**src/rtl/afc_cal_engine.sv**
```systemverilog
// rtl/afc_cal_engine.sv - automatic frequency calibration: binary search, verify and tracking of an oscillator code
module afc_cal_engine #(
  parameter int CODE_WIDTH    = 8,
  parameter int COUNT_WIDTH   = 16,
  parameter int TOL           = 2,
  parameter int RELOCK_THR    = 64,
  parameter int SETTLE_CYCLES = 16,
  parameter int TIMEOUT       = 4096
) (
  input  logic                   refclk,
  input  logic                   rst_n,
  input  logic                   afctrigger,
  input  logic                   track_en,
  input  logic [COUNT_WIDTH-1:0] target_count,
  output logic                   meas_start,
  input  logic                   meas_valid,
  input  logic [COUNT_WIDTH-1:0] meas_count,
  output logic [CODE_WIDTH-1:0]  control_code_out,
  output logic                   afc_status,
  output logic                   afc_busy,
  output logic                   afc_error
);

  localparam int CNT_W = $clog2((TIMEOUT > SETTLE_CYCLES) ? TIMEOUT : SETTLE_CYCLES) + 1;
  localparam int BIT_W = (CODE_WIDTH > 1) ? $clog2(CODE_WIDTH) : 1;
  localparam int DW    = COUNT_WIDTH + 1;

  localparam logic [CODE_WIDTH-1:0] CODE_MID = CODE_WIDTH'(1) << (CODE_WIDTH - 1);
  localparam logic [CODE_WIDTH-1:0] CODE_MAX = '1;
  localparam logic [CODE_WIDTH-1:0] CODE_MIN = '0;
  localparam logic [BIT_W-1:0]      BIT_TOP  = BIT_W'(CODE_WIDTH - 1);
  localparam logic [CNT_W-1:0]      SETTLE_LAST  = CNT_W'(SETTLE_CYCLES - 1);
  localparam logic [CNT_W-1:0]      TIMEOUT_LAST = CNT_W'(TIMEOUT - 1);

  localparam logic signed [DW-1:0] TOL_P = DW'(TOL);
  localparam logic signed [DW-1:0] TOL_N = -DW'(TOL);
  localparam logic signed [DW-1:0] THR_P = DW'(RELOCK_THR);
  localparam logic signed [DW-1:0] THR_N = -DW'(RELOCK_THR);

  typedef enum logic [2:0] {
    S_IDLE   = 3'd0,
    S_SETTLE = 3'd1,
    S_MEAS   = 3'd2,
    S_UPDATE = 3'd3,
    S_VERIFY = 3'd4,
    S_LOCKED = 3'd5,
    S_TRACK  = 3'd6,
    S_ERROR  = 3'd7
  } state_t;

  // Which decision state consumes the result of the current SETTLE/MEAS round.
  typedef enum logic [1:0] {
    M_SEARCH = 2'd0,
    M_VERIFY = 2'd1,
    M_TRACK  = 2'd2
  } mode_t;

  state_t                 state_q, state_d;
  mode_t                  mode_q, mode_d;
  logic [CODE_WIDTH-1:0]  code_q, code_d;
  logic [BIT_W-1:0]       bit_q, bit_d;
  logic [CNT_W-1:0]       cnt_q, cnt_d;
  logic signed [DW-1:0]   diff_q, diff_d;
  logic                   pend_q, pend_d;
  logic                   status_q, status_d;
  logic                   busy_q, busy_d;
  logic                   error_q, error_d;
  logic                   mstart_q, mstart_d;
  logic                   trig_q;

  logic                   trig_rise;
  logic signed [DW-1:0]   diff_now;
  logic                   in_tol;
  logic                   relock;
  logic                   diff_pos;
  logic                   diff_neg;
  logic                   restart;

  // Extended by one bit so the subtraction can never wrap.
  assign diff_now  = $signed({1'b0, meas_count}) - $signed({1'b0, target_count});
  assign trig_rise = afctrigger & ~trig_q;
  assign in_tol    = (diff_q >= TOL_N) && (diff_q <= TOL_P);
  assign relock    = (diff_q > THR_P) || (diff_q < THR_N);
  assign diff_neg  = diff_q[DW-1];
  assign diff_pos  = ~diff_q[DW-1] & (|diff_q);

  // Next-state and datapath decisions; every register holds unless a branch changes it.
  always_comb begin
    state_d  = state_q;
    mode_d   = mode_q;
    code_d   = code_q;
    bit_d    = bit_q;
    cnt_d    = cnt_q;
    diff_d   = diff_q;
    pend_d   = pend_q;
    status_d = status_q;
    busy_d   = busy_q;
    error_d  = error_q;
    mstart_d = 1'b0;
    restart  = trig_rise;

    if (!trig_rise) begin
      case (state_q)
        S_IDLE: begin
        end

        S_SETTLE: begin
          if (cnt_q == SETTLE_LAST) begin
            cnt_d    = '0;
            mstart_d = 1'b1;
            state_d  = S_MEAS;
          end else begin
            cnt_d = cnt_q + CNT_W'(1);
          end
        end

        S_MEAS: begin
          // A strobe coincident with meas_start cannot belong to this window.
          if (meas_valid && !mstart_q) begin
            diff_d = diff_now;
            pend_d = 1'b1;
            cnt_d  = '0;
            case (mode_q)
              M_SEARCH: state_d = S_UPDATE;
              M_VERIFY: state_d = S_VERIFY;
              default:  state_d = S_TRACK;
            endcase
          end else if (cnt_q == TIMEOUT_LAST) begin
            cnt_d    = '0;
            state_d  = S_ERROR;
            error_d  = 1'b1;
            busy_d   = 1'b0;
            status_d = 1'b0;
          end else begin
            cnt_d = cnt_q + CNT_W'(1);
          end
        end

        S_UPDATE: begin
          pend_d = 1'b0;
          if (in_tol) begin
            state_d  = S_LOCKED;
            status_d = 1'b1;
            busy_d   = 1'b0;
          end else begin
            // Counted too many edges: the trial bit made the oscillator too fast.
            if (diff_pos) begin
              code_d[bit_q] = 1'b0;
            end
            if (bit_q != '0) begin
              bit_d         = bit_q - BIT_W'(1);
              code_d[bit_d] = 1'b1;
              cnt_d         = '0;
              state_d       = S_SETTLE;
            end else begin
              state_d = S_VERIFY;
            end
          end
        end

        S_VERIFY: begin
          if (pend_q) begin
            pend_d = 1'b0;
            if (in_tol) begin
              state_d  = S_LOCKED;
              status_d = 1'b1;
              busy_d   = 1'b0;
            end else if (track_en) begin
              state_d = S_TRACK;
              busy_d  = 1'b0;
            end else begin
              state_d  = S_ERROR;
              error_d  = 1'b1;
              busy_d   = 1'b0;
              status_d = 1'b0;
            end
          end else begin
            mode_d  = M_VERIFY;
            cnt_d   = '0;
            state_d = S_SETTLE;
          end
        end

        S_LOCKED: begin
          status_d = 1'b1;
          busy_d   = 1'b0;
          if (track_en) begin
            pend_d  = 1'b0;
            state_d = S_TRACK;
          end
        end

        S_TRACK: begin
          if (pend_q) begin
            pend_d = 1'b0;
            if (relock) begin
              restart = 1'b1;
            end else if (in_tol) begin
              status_d = 1'b1;
              state_d  = track_en ? S_SETTLE : S_LOCKED;
            end else if (diff_neg && code_q == CODE_MAX) begin
              state_d  = S_ERROR;
              error_d  = 1'b1;
              status_d = 1'b0;
            end else if (diff_pos && code_q == CODE_MIN) begin
              state_d  = S_ERROR;
              error_d  = 1'b1;
              status_d = 1'b0;
            end else begin
              code_d  = diff_neg ? code_q + CODE_WIDTH'(1) : code_q - CODE_WIDTH'(1);
              state_d = track_en ? S_SETTLE : S_LOCKED;
            end
            cnt_d = '0;
          end else if (track_en) begin
            mode_d  = M_TRACK;
            cnt_d   = '0;
            state_d = S_SETTLE;
          end else begin
            state_d  = S_LOCKED;
            status_d = 1'b1;
          end
        end

        S_ERROR: begin
          error_d = 1'b1;
        end

        default: begin
          state_d = S_IDLE;
        end
      endcase
    end

    // Fresh binary search from mid-scale, abandoning whatever was in flight.
    if (restart) begin
      state_d  = S_SETTLE;
      mode_d   = M_SEARCH;
      code_d   = CODE_MID;
      bit_d    = BIT_TOP;
      cnt_d    = '0;
      pend_d   = 1'b0;
      status_d = 1'b0;
      error_d  = 1'b0;
      busy_d   = 1'b1;
      mstart_d = 1'b0;
    end
  end

  // State and datapath registers; the trigger history resets high so a level held through reset is not an edge.
  always_ff @(posedge refclk or negedge rst_n) begin
    if (!rst_n) begin
      state_q  <= S_IDLE;
      mode_q   <= M_SEARCH;
      code_q   <= CODE_MID;
      bit_q    <= BIT_TOP;
      cnt_q    <= '0;
      diff_q   <= '0;
      pend_q   <= 1'b0;
      status_q <= 1'b0;
      busy_q   <= 1'b0;
      error_q  <= 1'b0;
      mstart_q <= 1'b0;
      trig_q   <= 1'b1;
    end else begin
      state_q  <= state_d;
      mode_q   <= mode_d;
      code_q   <= code_d;
      bit_q    <= bit_d;
      cnt_q    <= cnt_d;
      diff_q   <= diff_d;
      pend_q   <= pend_d;
      status_q <= status_d;
      busy_q   <= busy_d;
      error_q  <= error_d;
      mstart_q <= mstart_d;
      trig_q   <= afctrigger;
    end
  end

  assign meas_start       = mstart_q;
  assign control_code_out = code_q;
  assign afc_status       = status_q;
  assign afc_busy         = busy_q;
  assign afc_error        = error_q;

endmodule

```
**config.mk**
```make
export PLATFORM = asap7
export DESIGN_NAME = afc_cal_engine
export DESIGN_NICKNAME = d
export VERILOG_FILES = /design/src/rtl/afc_cal_engine.sv
export SDC_FILE = /design/constraint.sdc
export NUM_CORES = 1
export LEC_CHECK = 0
export ABC_AREA = 1
export BUFFER_PORTS_ARGS = -buffer_cell BUFx2_ASAP7_75t_R
export CELL_PAD_IN_SITES_DETAIL_PLACEMENT = 0
export CELL_PAD_IN_SITES_GLOBAL_PLACEMENT = 1
export CORE_MARGIN = 1.2
export CORE_UTILIZATION = 46
export CORNER = TC
export DETAILED_ROUTE_END_ITERATION = 6
export GPL_TIMING_DRIVEN = 0
export PLACE_DENSITY_LB_ADDON = 0.1
export SLEW_MARGIN = 20
export SYNTH_ARGS = -nofsm -noshare
export SYNTH_HDL_FRONTEND = slang
export SYNTH_SLANG_ARGS = --single-unit
```
**constraint.sdc**
```tcl
# times in ps, capacitances in fF
create_clock -name refclk -period 420 [get_ports refclk]
set_input_delay 0 -clock refclk [delete_from_list [all_inputs] [get_ports refclk]]
set_output_delay 0 -clock refclk [all_outputs]
set_load 0.5 [all_outputs]
```
==> summary.json, run 1 <==
{
  "status": {"value": "finished, final reports clean"},
  "drt_pre_antenna_iters": {"value": 4},
  "antennaDiodeCount": {"value": 0},
  "post-route-drc-count": {"value": 0},
  "critical_path_class": {"value": "flip-flop to flip-flop"},
  "final_wirelength": {"value": 1.44, "unit": "mm"},
  "grt_pass1_wl": {"value": 2.42, "unit": "mm"},
  "buffer_cell_driving_the_clock_tree_root": {"value": "BUFx4"},
  "avgSynthCellArea": {"value": 0.119, "unit": "sq um"},
  "synth_sequential_area_ratio": {"value": 25.9, "unit": "%"},
  "cts_htree_levels": {"value": 2},
  "fmaxAchievable": {"value": 2770, "unit": "MHz"},
  "die_ht": {"value": 15.3, "unit": "um"},
  "yosysWarningCount": {"value": 1},
  "final_cycle_share": {"value": 85.9, "unit": "%"},
  "netlist_area": {"value": 76.1, "unit": "sq um"},
  "place.detailed.hpwl": {"value": 1.15, "unit": "mm"},
  "hold_path_class": {"value": "input port to flip-flop"},
  "synth_top_flop_cell": {"value": "DFFASRHQNx1"},
  "boundaryPins": {"value": 49},
  "largest_net_degree_at_the_start_of_global_routing": {"value": 51},
  "via_count_of_the_first_global_routing_pass": {"value": 5433},
  "synth-seq-cells": {"value": 52},
  "clk_latency": {"value": 64, "unit": "ps"},
  "count_of_cell_types_in_the_netlist": {"value": 40},
  "clock_skew": {"value": 6.69, "unit": "ps"},
  "post_cts_resized": {"value": 0},
  "crit_path_top_delay_cell": {"value": "DFFASRHQNx1"},
  "drt_initial_violations": {"value": 79},
  "synthesis.instances": {"value": 642},
  "fillCellCount": {"value": 936},
  "seqPwrFrac": {"value": 24.5, "unit": "%"},
  "power.clock.fraction": {"value": 7.6, "unit": "%"},
  "final.setup.tns": {"value": 0, "unit": "ps"},
  "critical_path_cell_count": {"value": 11},
  "register_area": {"value": 19.7, "unit": "sq um"},
  "gp_congestion": {"value": 0.552},
  "postSynth.asyncResetShare": {"value": 100, "unit": "%"},
  "detail_route.wl_per_cell": {"value": 1.65, "unit": "um"},
  "worst-slew-pin-transition": {"value": 96.5, "unit": "ps"},
  "reg2reg_slack": {"value": 59, "unit": "ps"},
  "critical_path_arrival": {"value": 407, "unit": "ps"},
  "cp_max_fo": {"value": 10},
  "globalRouteOverflowTotal": {"value": 0},
  "area_growth_syn_to_layout": {"value": 15.7, "unit": "%"},
  "floorplan.die.width": {"value": 15.3, "unit": "um"},
  "clock_sink_count": {"value": 52},
  "post_drt_via_cell_ratio": {"value": 6.41},
  "internal_pwr_total": {"value": 0.000553, "unit": "W"},
  "via_count": {"value": 5592},
  "cts_tree": {"value": "done"},
  "critical_path.max_stage_delay": {"value": 92, "unit": "ps"},
  "post-synth-top-area-fraction": {"value": 25.9, "unit": "%"},
  "global_route.usage.total": {"value": 7.89, "unit": "%"},
  "fp.dieArea": {"value": 233, "unit": "sq um"},
  "final_antenna_net_count": {"value": 0},
  "setup_repair_after_global_routing_missed_its_margin": {"value": "false"},
  "crit_chain": {"value": "INVx3, NOR2x2, AND3x4, INVx2, OAI21x1, INVx3, AOI21x1, NAND2x2, BUFx12f, NAND2x2, OAI21x1"},
  "hold_violations": {"value": 0},
  "cts_max_path_buffers": {"value": 2},
  "net-switching-power": {"value": 0.000541, "unit": "W"},
  "powerDensity": {"value": 12400, "unit": "nW/um^2"},
  "core": {"value": 162, "unit": "sq um"},
  "critical_path_buf_inv_count": {"value": 4},
  "setup_viol": {"value": 0},
  "fraction_of_final_layout_cells_with_drive_strength_greater_than_1": {"value": 28.9, "unit": "%"},
  "pre_cts_ws": {"value": 63.2, "unit": "ps"},
  "worstRegToRegCells": {"value": 11},
  "combined_area_of_the_multi_input_logic_cells": {"value": 49.8, "unit": "sq um"},
  "floorplan.rows": {"value": 47},
  "num-nets-final": {"value": 816},
  "power.leakage": {"value": 64.4, "unit": "nW"},
  "timing.critical_path.max_delay_family": {"value": "simple AND/OR/NAND/NOR gates"},
  "drv_slew": {"value": 0},
  "leading_area_contributor_after_synthesis": {"value": "DFFASRHQNx1"},
  "timing.critical_path.from_type": {"value": "flip-flop"},
  "max_cap_viol_count": {"value": 0},
  "required": {"value": 466, "unit": "ps"},
  "num_cts_buffers": {"value": 5},
  "worst_hold_depth": {"value": 5},
  "initial_utilization": {"value": 46.9, "unit": "%"},
  "vdd_ir_drop_max": {"value": 3.07, "unit": "mV"},
  "p_sw_share": {"value": 49.4, "unit": "%"},
  "period_minus_slack": {"value": 361, "unit": "ps"},
  "place.port_buffers": {"value": 48},
  "synth_most_common_cell": {"value": "INVx1"},
  "clk_pin_slew": {"value": 35, "unit": "ps"},
  "timing.slew.headroom": {"value": 69.8, "unit": "%"},
  "finalWorstSetupSlack": {"value": 59.1, "unit": "ps"},
  "critPathCaptureType": {"value": "flip-flop"},
  "synthTopCellsByCount": {"value": "INVx1, NOR2x1, DFFASRHQNx1"},
  "power.share.combinational": {"value": 67.8, "unit": "%"},
  "synth_area_leaders": {"value": "DFFASRHQNx1, NOR2x1, OAI21x1"}
}
==> through the flow <==
step           utilization, %  cell area (sq um)  power [W]  instances  hold WS, ps
2_1_floorplan               -               78.3   0.000912        693        -26.7
3_3_place_gp             52.1               84.6    0.00100        835         6.55
3_5_place_dp             52.1               84.6    0.00101        835         7.25
6_report                 54.2               88.0    0.00109        872         4.01
4_1_cts                  53.7               87.2    0.00110        867         2.72
5_1_grt                  54.2               88.0    0.00115        872         2.96
==> power groups by stage <==
stage | Clock (W) | Sequential [W] | Combinational (W)
after global placement | 0 | 0.000272 | 0.000729
after CTS | 0.0000855 | 0.000269 | 0.000744
after floorplan | 0 | 0.000264 | 0.000648
after detailed placement | 0 | 0.000274 | 0.000735
after global routing | 0.0000902 | 0.000273 | 0.000783
final | 0.0000837 | 0.000269 | 0.000742
==> worst min-delay path, delay by kind of cell <==
kind,cells,cell delay (ps)
compound gates,1,9
xor+xnor,2,47
buf+inv,2,31
==> final timing paths <==
check                                             from                               to
worst max-delay path            state_q[0]$_DFFE_PN0P_  control_code_out[4]$_DFFE_PN0P_
worst min-delay path                  target_count[15]           diff_q[15]$_DFFE_PN0P_
worst max register to register  state_q[0]$_DFFE_PN0P_  control_code_out[4]$_DFFE_PN0P_
worst min register to register   afc_error$_DFFE_PN0P_            afc_error$_DFFE_PN0P_
max in group asynchronous                        rst_n  control_code_out[7]$_DFFE_PN1P_
min in group asynchronous                        rst_n           state_q[2]$_DFFE_PN0P_
==> what timing repair did <==
action | in CTS | in global routing
endpoints found under the setup margin | 0 | 0
setup buffers | 0 | 0
endpoints found under the hold margin | 57 | 52
hold buffers | 24 | 3
==> layout by cell type (no fill, tap or decap), drive strengths merged, types with 3 or more instances in the layout <==
cell	netlist	layout
AOI21	37	37
AOI22	5	5
AO21	58	58
NAND2	60	60
XNOR2	15	15
NAND3	10	10
XOR2	26	26
INV	110	113
BUF	15	97
AND3	32	32
OR3	9	9
NOR2	101	101
DFFASRHQN	52	52
AND2	25	25
TIEHI	1	52
OAI21	47	47
OA21	14	14
OAI22	3	3
AND4	10	10
==> state kept, by name (all words and copies together) (netlist names) <==
| register | flops |
|---|---|
| diff_q | 17 |
| bit_q | 3 |
| afc_busy | 1 |
| pend_q | 1 |
| control_code_out | 8 |
| trig_q | 1 |
| afc_error | 1 |
| meas_start | 1 |
| mode_q | 2 |
| state_q | 3 |
| cnt_q | 13 |
| afc_status | 1 |
==> layout make-up <==
class,instances,area share (%)
plain buffers,15,1.74
clock buffers,5,0.580
clock inverters,3,0.381
inverters,110,5.75
multi-input cells,464,56.5
flip-flops and latches,52,22.4
well taps,94,3.11
tie cells,52,2.58
repair buffers,77,6.94
==> logic make-up after synthesis <==
group | synth area share (%)
xor+xnor | 8.64
fa+ha+maj | 0.709
compound gates | 24.2
other cells | 0.0575
flops | 25.9
simple gates | 31.8
buf+inv | 8.66
==> routing by layer <==
layer,routed length (um),track usage (%),vias to the layer above
M3,750,17.3,195
M6,0,0,0
M4,83,1.92,36
M1,-,-,2277
M2,574,17.1,3084
M5,33,1.70,0
M7,0,0,-
(Power assumes the default switching activity.)
==> run 2, diff against run 1 <==
--- a/config.mk
+++ b/config.mk
@@ -13,7 +13,6 @@
 export CORE_UTILIZATION = 46
 export CORNER = TC
 export DETAILED_ROUTE_END_ITERATION = 6
-export GPL_TIMING_DRIVEN = 0
 export PLACE_DENSITY_LB_ADDON = 0.1
 export SLEW_MARGIN = 20
 export SYNTH_ARGS = -nofsm -noshare
==> run 2 against run 1 <==
Register-to-register slack got worse by 20 ps. Power decreased by 2.3%. Sequential power increased by 4%. Via count decreased by 2.6%. Fmax decreased by 5.2%. Non-clock buffer count decreased by 10. Setup slack got worse by 20 ps. Sequential share of layout area increased by 0.28 points. Largest cell class unchanged.
==> summary.json, run 2 (synthesis gave the netlist of run 1 again) <==
{
  "status": {"value": "finished, final reports clean"},
  "num_cts_buffers": {"value": 5, "change": "unchanged"},
  "hold_path_class": {"value": "input port to flip-flop"},
  "required": {"value": 464, "unit": "ps", "change": "-2 ps"},
  "m4_length": {"value": 82, "unit": "um", "change": "-1.2%"},
  "critPathLaunch": {"value": "state_q[0]$_DFFE_PN0P_"},
  "cts_htree_levels": {"value": 2, "change": "unchanged"},
  "antennaDiodeCount": {"value": 0, "change": "unchanged"},
  "worst-slew-pin-transition": {"value": 116, "unit": "ps", "change": "+19.3 ps"},
  "fmaxAchievable": {"value": 2630, "unit": "MHz", "change": "-5.2%"},
  "max_reg_flops": {"value": 17, "change": "unchanged"},
  "final_wirelength": {"value": 1.41, "unit": "mm", "change": "-2.5%"},
  "hp-start": {"value": "meas_count[2]"},
  "critPathCaptureType": {"value": "flip-flop"},
  "clock_sink_count": {"value": 52, "change": "unchanged"},
  "rr_startpoint": {"value": "state_q[0]$_DFFE_PN0P_"},
  "die_ht": {"value": 15.3, "unit": "um", "change": "unchanged"},
  "final.setup.tns": {"value": 0, "unit": "ps", "change": "unchanged"},
  "worst_hold_depth": {"value": 4, "change": "-1"},
  "clock_skew": {"value": 5.88, "unit": "ps", "change": "-0.810 ps"},
  "final_antenna_net_count": {"value": 0, "change": "unchanged"},
  "grt_pass1_wl": {"value": 2.38, "unit": "mm", "change": "-1.5%"},
  "max_cap_viol_count": {"value": 0, "change": "unchanged"},
  "floorplan.die.width": {"value": 15.3, "unit": "um", "change": "unchanged"},
  "power.leakage": {"value": 62.9, "unit": "nW", "change": "-2.4%"},
  "buffer_cell_driving_the_clock_tree_root": {"value": "BUFx4"},
  "reg2reg_slack": {"value": 39, "unit": "ps", "change": "-20 ps"},
  "final_cycle_share": {"value": 90.6, "unit": "%", "change": "+4.7 points"},
  "critical_path_buf_inv_count": {"value": 3, "change": "-1"},
  "drt_initial_violations": {"value": 116, "change": "+47%"},
  "crit_path_top_delay_cell": {"value": "DFFASRHQNx1"},
  "commonest_non_fill_non_tap_cell_in_the_layout": {"value": "INVx1"},
  "clk_pin_slew": {"value": 34, "unit": "ps", "change": "about the same"},
  "cp_max_fo": {"value": 16, "change": "+6"},
  "critical_path.max_stage_delay": {"value": 91, "unit": "ps", "change": "about the same"},
  "cts_setup_buffers": {"value": 0, "change": "unchanged"},
  "fp.dieArea": {"value": 233, "unit": "sq um", "change": "unchanged"},
  "via_count": {"value": 5448, "change": "-2.6%"},
  "worstRegToRegCells": {"value": 10, "change": "-1"},
  "critical_path_class": {"value": "flip-flop to flip-flop"},
  "post-route-drc-count": {"value": 0, "change": "unchanged"},
  "via_count_of_the_first_global_routing_pass": {"value": 5326, "change": "-2.0%"},
  "gp_congestion": {"value": 0.559, "change": "+1.3%"},
  "register_containing_the_most_flip_flops_in_the_final_layout": {"value": "diff_q"},
  "global_route.usage.total": {"value": 7.73, "unit": "%", "change": "-0.17 points"},
  "globalRouteOverflowTotal": {"value": 0, "change": "unchanged"},
  "finalWorstSetupSlack": {"value": 39.5, "unit": "ps", "change": "-19.6 ps"},
  "place.port_buffers": {"value": 48, "change": "unchanged"},
  "timing.critical_path.max_delay_family": {"value": "simple AND/OR/NAND/NOR gates"},
  "grt_most_used_layer": {"value": "M2"},
  "detail_route.wl_per_cell": {"value": 1.63, "unit": "um", "change": "-1.4%"},
  "timing.critical_path.from_type": {"value": "flip-flop"},
  "cts_tree": {"value": "done"},
  "critPathCapture": {"value": "control_code_out[1]$_DFFE_PN0P_"},
  "fraction_of_final_layout_cells_with_drive_strength_greater_than_1": {"value": 28.0, "unit": "%", "change": "-0.93 points"},
  "cts_max_path_buffers": {"value": 2, "change": "unchanged"},
  "drv_slew": {"value": 0, "change": "unchanged"},
  "powerDensity": {"value": 12300, "unit": "nW/um^2", "change": "-1.1%"},
  "floorplan.rows": {"value": 47, "change": "unchanged"},
  "fillCellCount": {"value": 913, "change": "-2.5%"},
  "place.detailed.hpwl": {"value": 1.14, "unit": "mm", "change": "-1.1%"},
  "detailroute.wirelength.m3": {"value": 723, "unit": "um", "change": "-3.6%"},
  "groute.layer.m4.usage": {"value": 1.93, "unit": "%", "change": "+0.017 points"},
  "critical_path_arrival": {"value": 424, "unit": "ps", "change": "+18 ps"},
  "critical_path_cell_count": {"value": 10, "change": "-1"},
  "setup_repair_after_global_routing_missed_its_margin": {"value": "false"},
  "wirelength_m2": {"value": 570, "unit": "um", "change": "-0.70%"},
  "most-common-layout-cells": {"value": "INVx1, NOR2x1, BUFx2"},
  "core": {"value": 162, "unit": "sq um", "change": "unchanged"},
  "largest_net_degree_at_the_start_of_global_routing": {"value": 53, "change": "+3.9%"},
  "boundaryPins": {"value": 49, "change": "unchanged"},
  "area_growth_syn_to_layout": {"value": 14.3, "unit": "%"},
  "grt.m3_usage": {"value": 16.6, "unit": "%", "change": "-0.67 points"},
  "setup_viol": {"value": 0, "change": "unchanged"},
  "drt_pre_antenna_iters": {"value": 2, "change": "-2"},
  "crit_chain": {"value": "INVx3, NOR2x2, AND3x4, INVx2, OAI21x1, INVx3, AOI21x1, NAND2x2, NAND2x1, OAI21x1"},
  "vdd_ir_drop_max": {"value": 4.02, "unit": "mV", "change": "+31%"},
  "end_of_the_worst_register_to_register_path": {"value": "control_code_out[1]$_DFFE_PN0P_"},
  "clk_latency": {"value": 63, "unit": "ps", "change": "about the same"},
  "post_drt_via_cell_ratio": {"value": 6.32, "change": "-1.4%"},
  "pre_cts_ws": {"value": 43.9, "unit": "ps", "change": "-19.3 ps"},
  "post-route-util": {"value": 53.5, "unit": "%", "change": "-0.66 points"},
  "period_minus_slack": {"value": 381, "unit": "ps", "change": "+19.6 ps"},
  "initial_utilization": {"value": 46.9, "unit": "%", "change": "unchanged"},
  "timing.slew.headroom": {"value": 63.8, "unit": "%", "change": "-6.0 points"},
  "num-nets-final": {"value": 806, "change": "-1.2%"},
  "grtUsagem2": {"value": 17.0, "unit": "%", "change": "-0.053 points"},
  "hold_violations": {"value": 0, "change": "unchanged"}
}
-- run 2: worst min-delay path by stage --
stage	to	slack (ps)
floorplan	bit_q[0]$_DFFE_PN1P_	-27
global placement	trig_q$_DFF_PN1_	7
detailed placement	trig_q$_DFF_PN1_	7
CTS	state_q[1]$_DFFE_PN0P_	0.3
global route	diff_q[2]$_DFFE_PN0P_	4
finish	diff_q[2]$_DFFE_PN0P_	6
-- run 2: area by class of cell --
class | instances | area, sq um | share of cell area (%)
Multi-Input combinational cell | 464 | 49.8 | 57.2
Sequential cell | 52 | 19.7 | 22.7
Timing Repair Buffer | 82 | 6.56 | 7.55
Inverter | 110 | 5.06 | 5.82
Tap cell | 94 | 2.74 | 3.15
Tie cell | 52 | 2.27 | 2.62
Clock buffer | 5 | 0.510 | 0.587
Clock inverter | 3 | 0.335 | 0.386
-- run 2: routing by layer --
layer  vias up  part of all wire, %
M7           -                    0
M6           0                    0
M5           0                  2.0
M4          28                  5.8
M3         160                   51
M2        3002                   41
M1        2258                    -
-- run 2: worst min-delay path: stages --
cell	delay, ps
BUFx2	16
XOR2x2	28
XNOR2x2	25
AO21x1	19
-- run 2: what timing repair did --
action,CTS,global route
gates resized for setup,0,0
hold endpoints to repair,57,52
hold buffers,22,4
-- run 2: metrics by stage --
step                      cells  hold slack, ps  power [W]  cell area, sq um
after floorplan             693           -26.7   0.000912              78.3
final                       862            5.95    0.00107              87.0
after detailed placement    826            7.11   0.000985              83.6
after global routing        862            3.58    0.00112              87.0
after CTS                   856           0.257    0.00107              86.0
after global placement      826            6.82   0.000982              83.6
-- run 2: power breakdown --
group          leakage (nW)  switching, W  internal, W
Sequential             8.45     0.0000799     0.000202
Combinational          53.4      0.000396     0.000308
Clock                  1.03     0.0000573    0.0000269
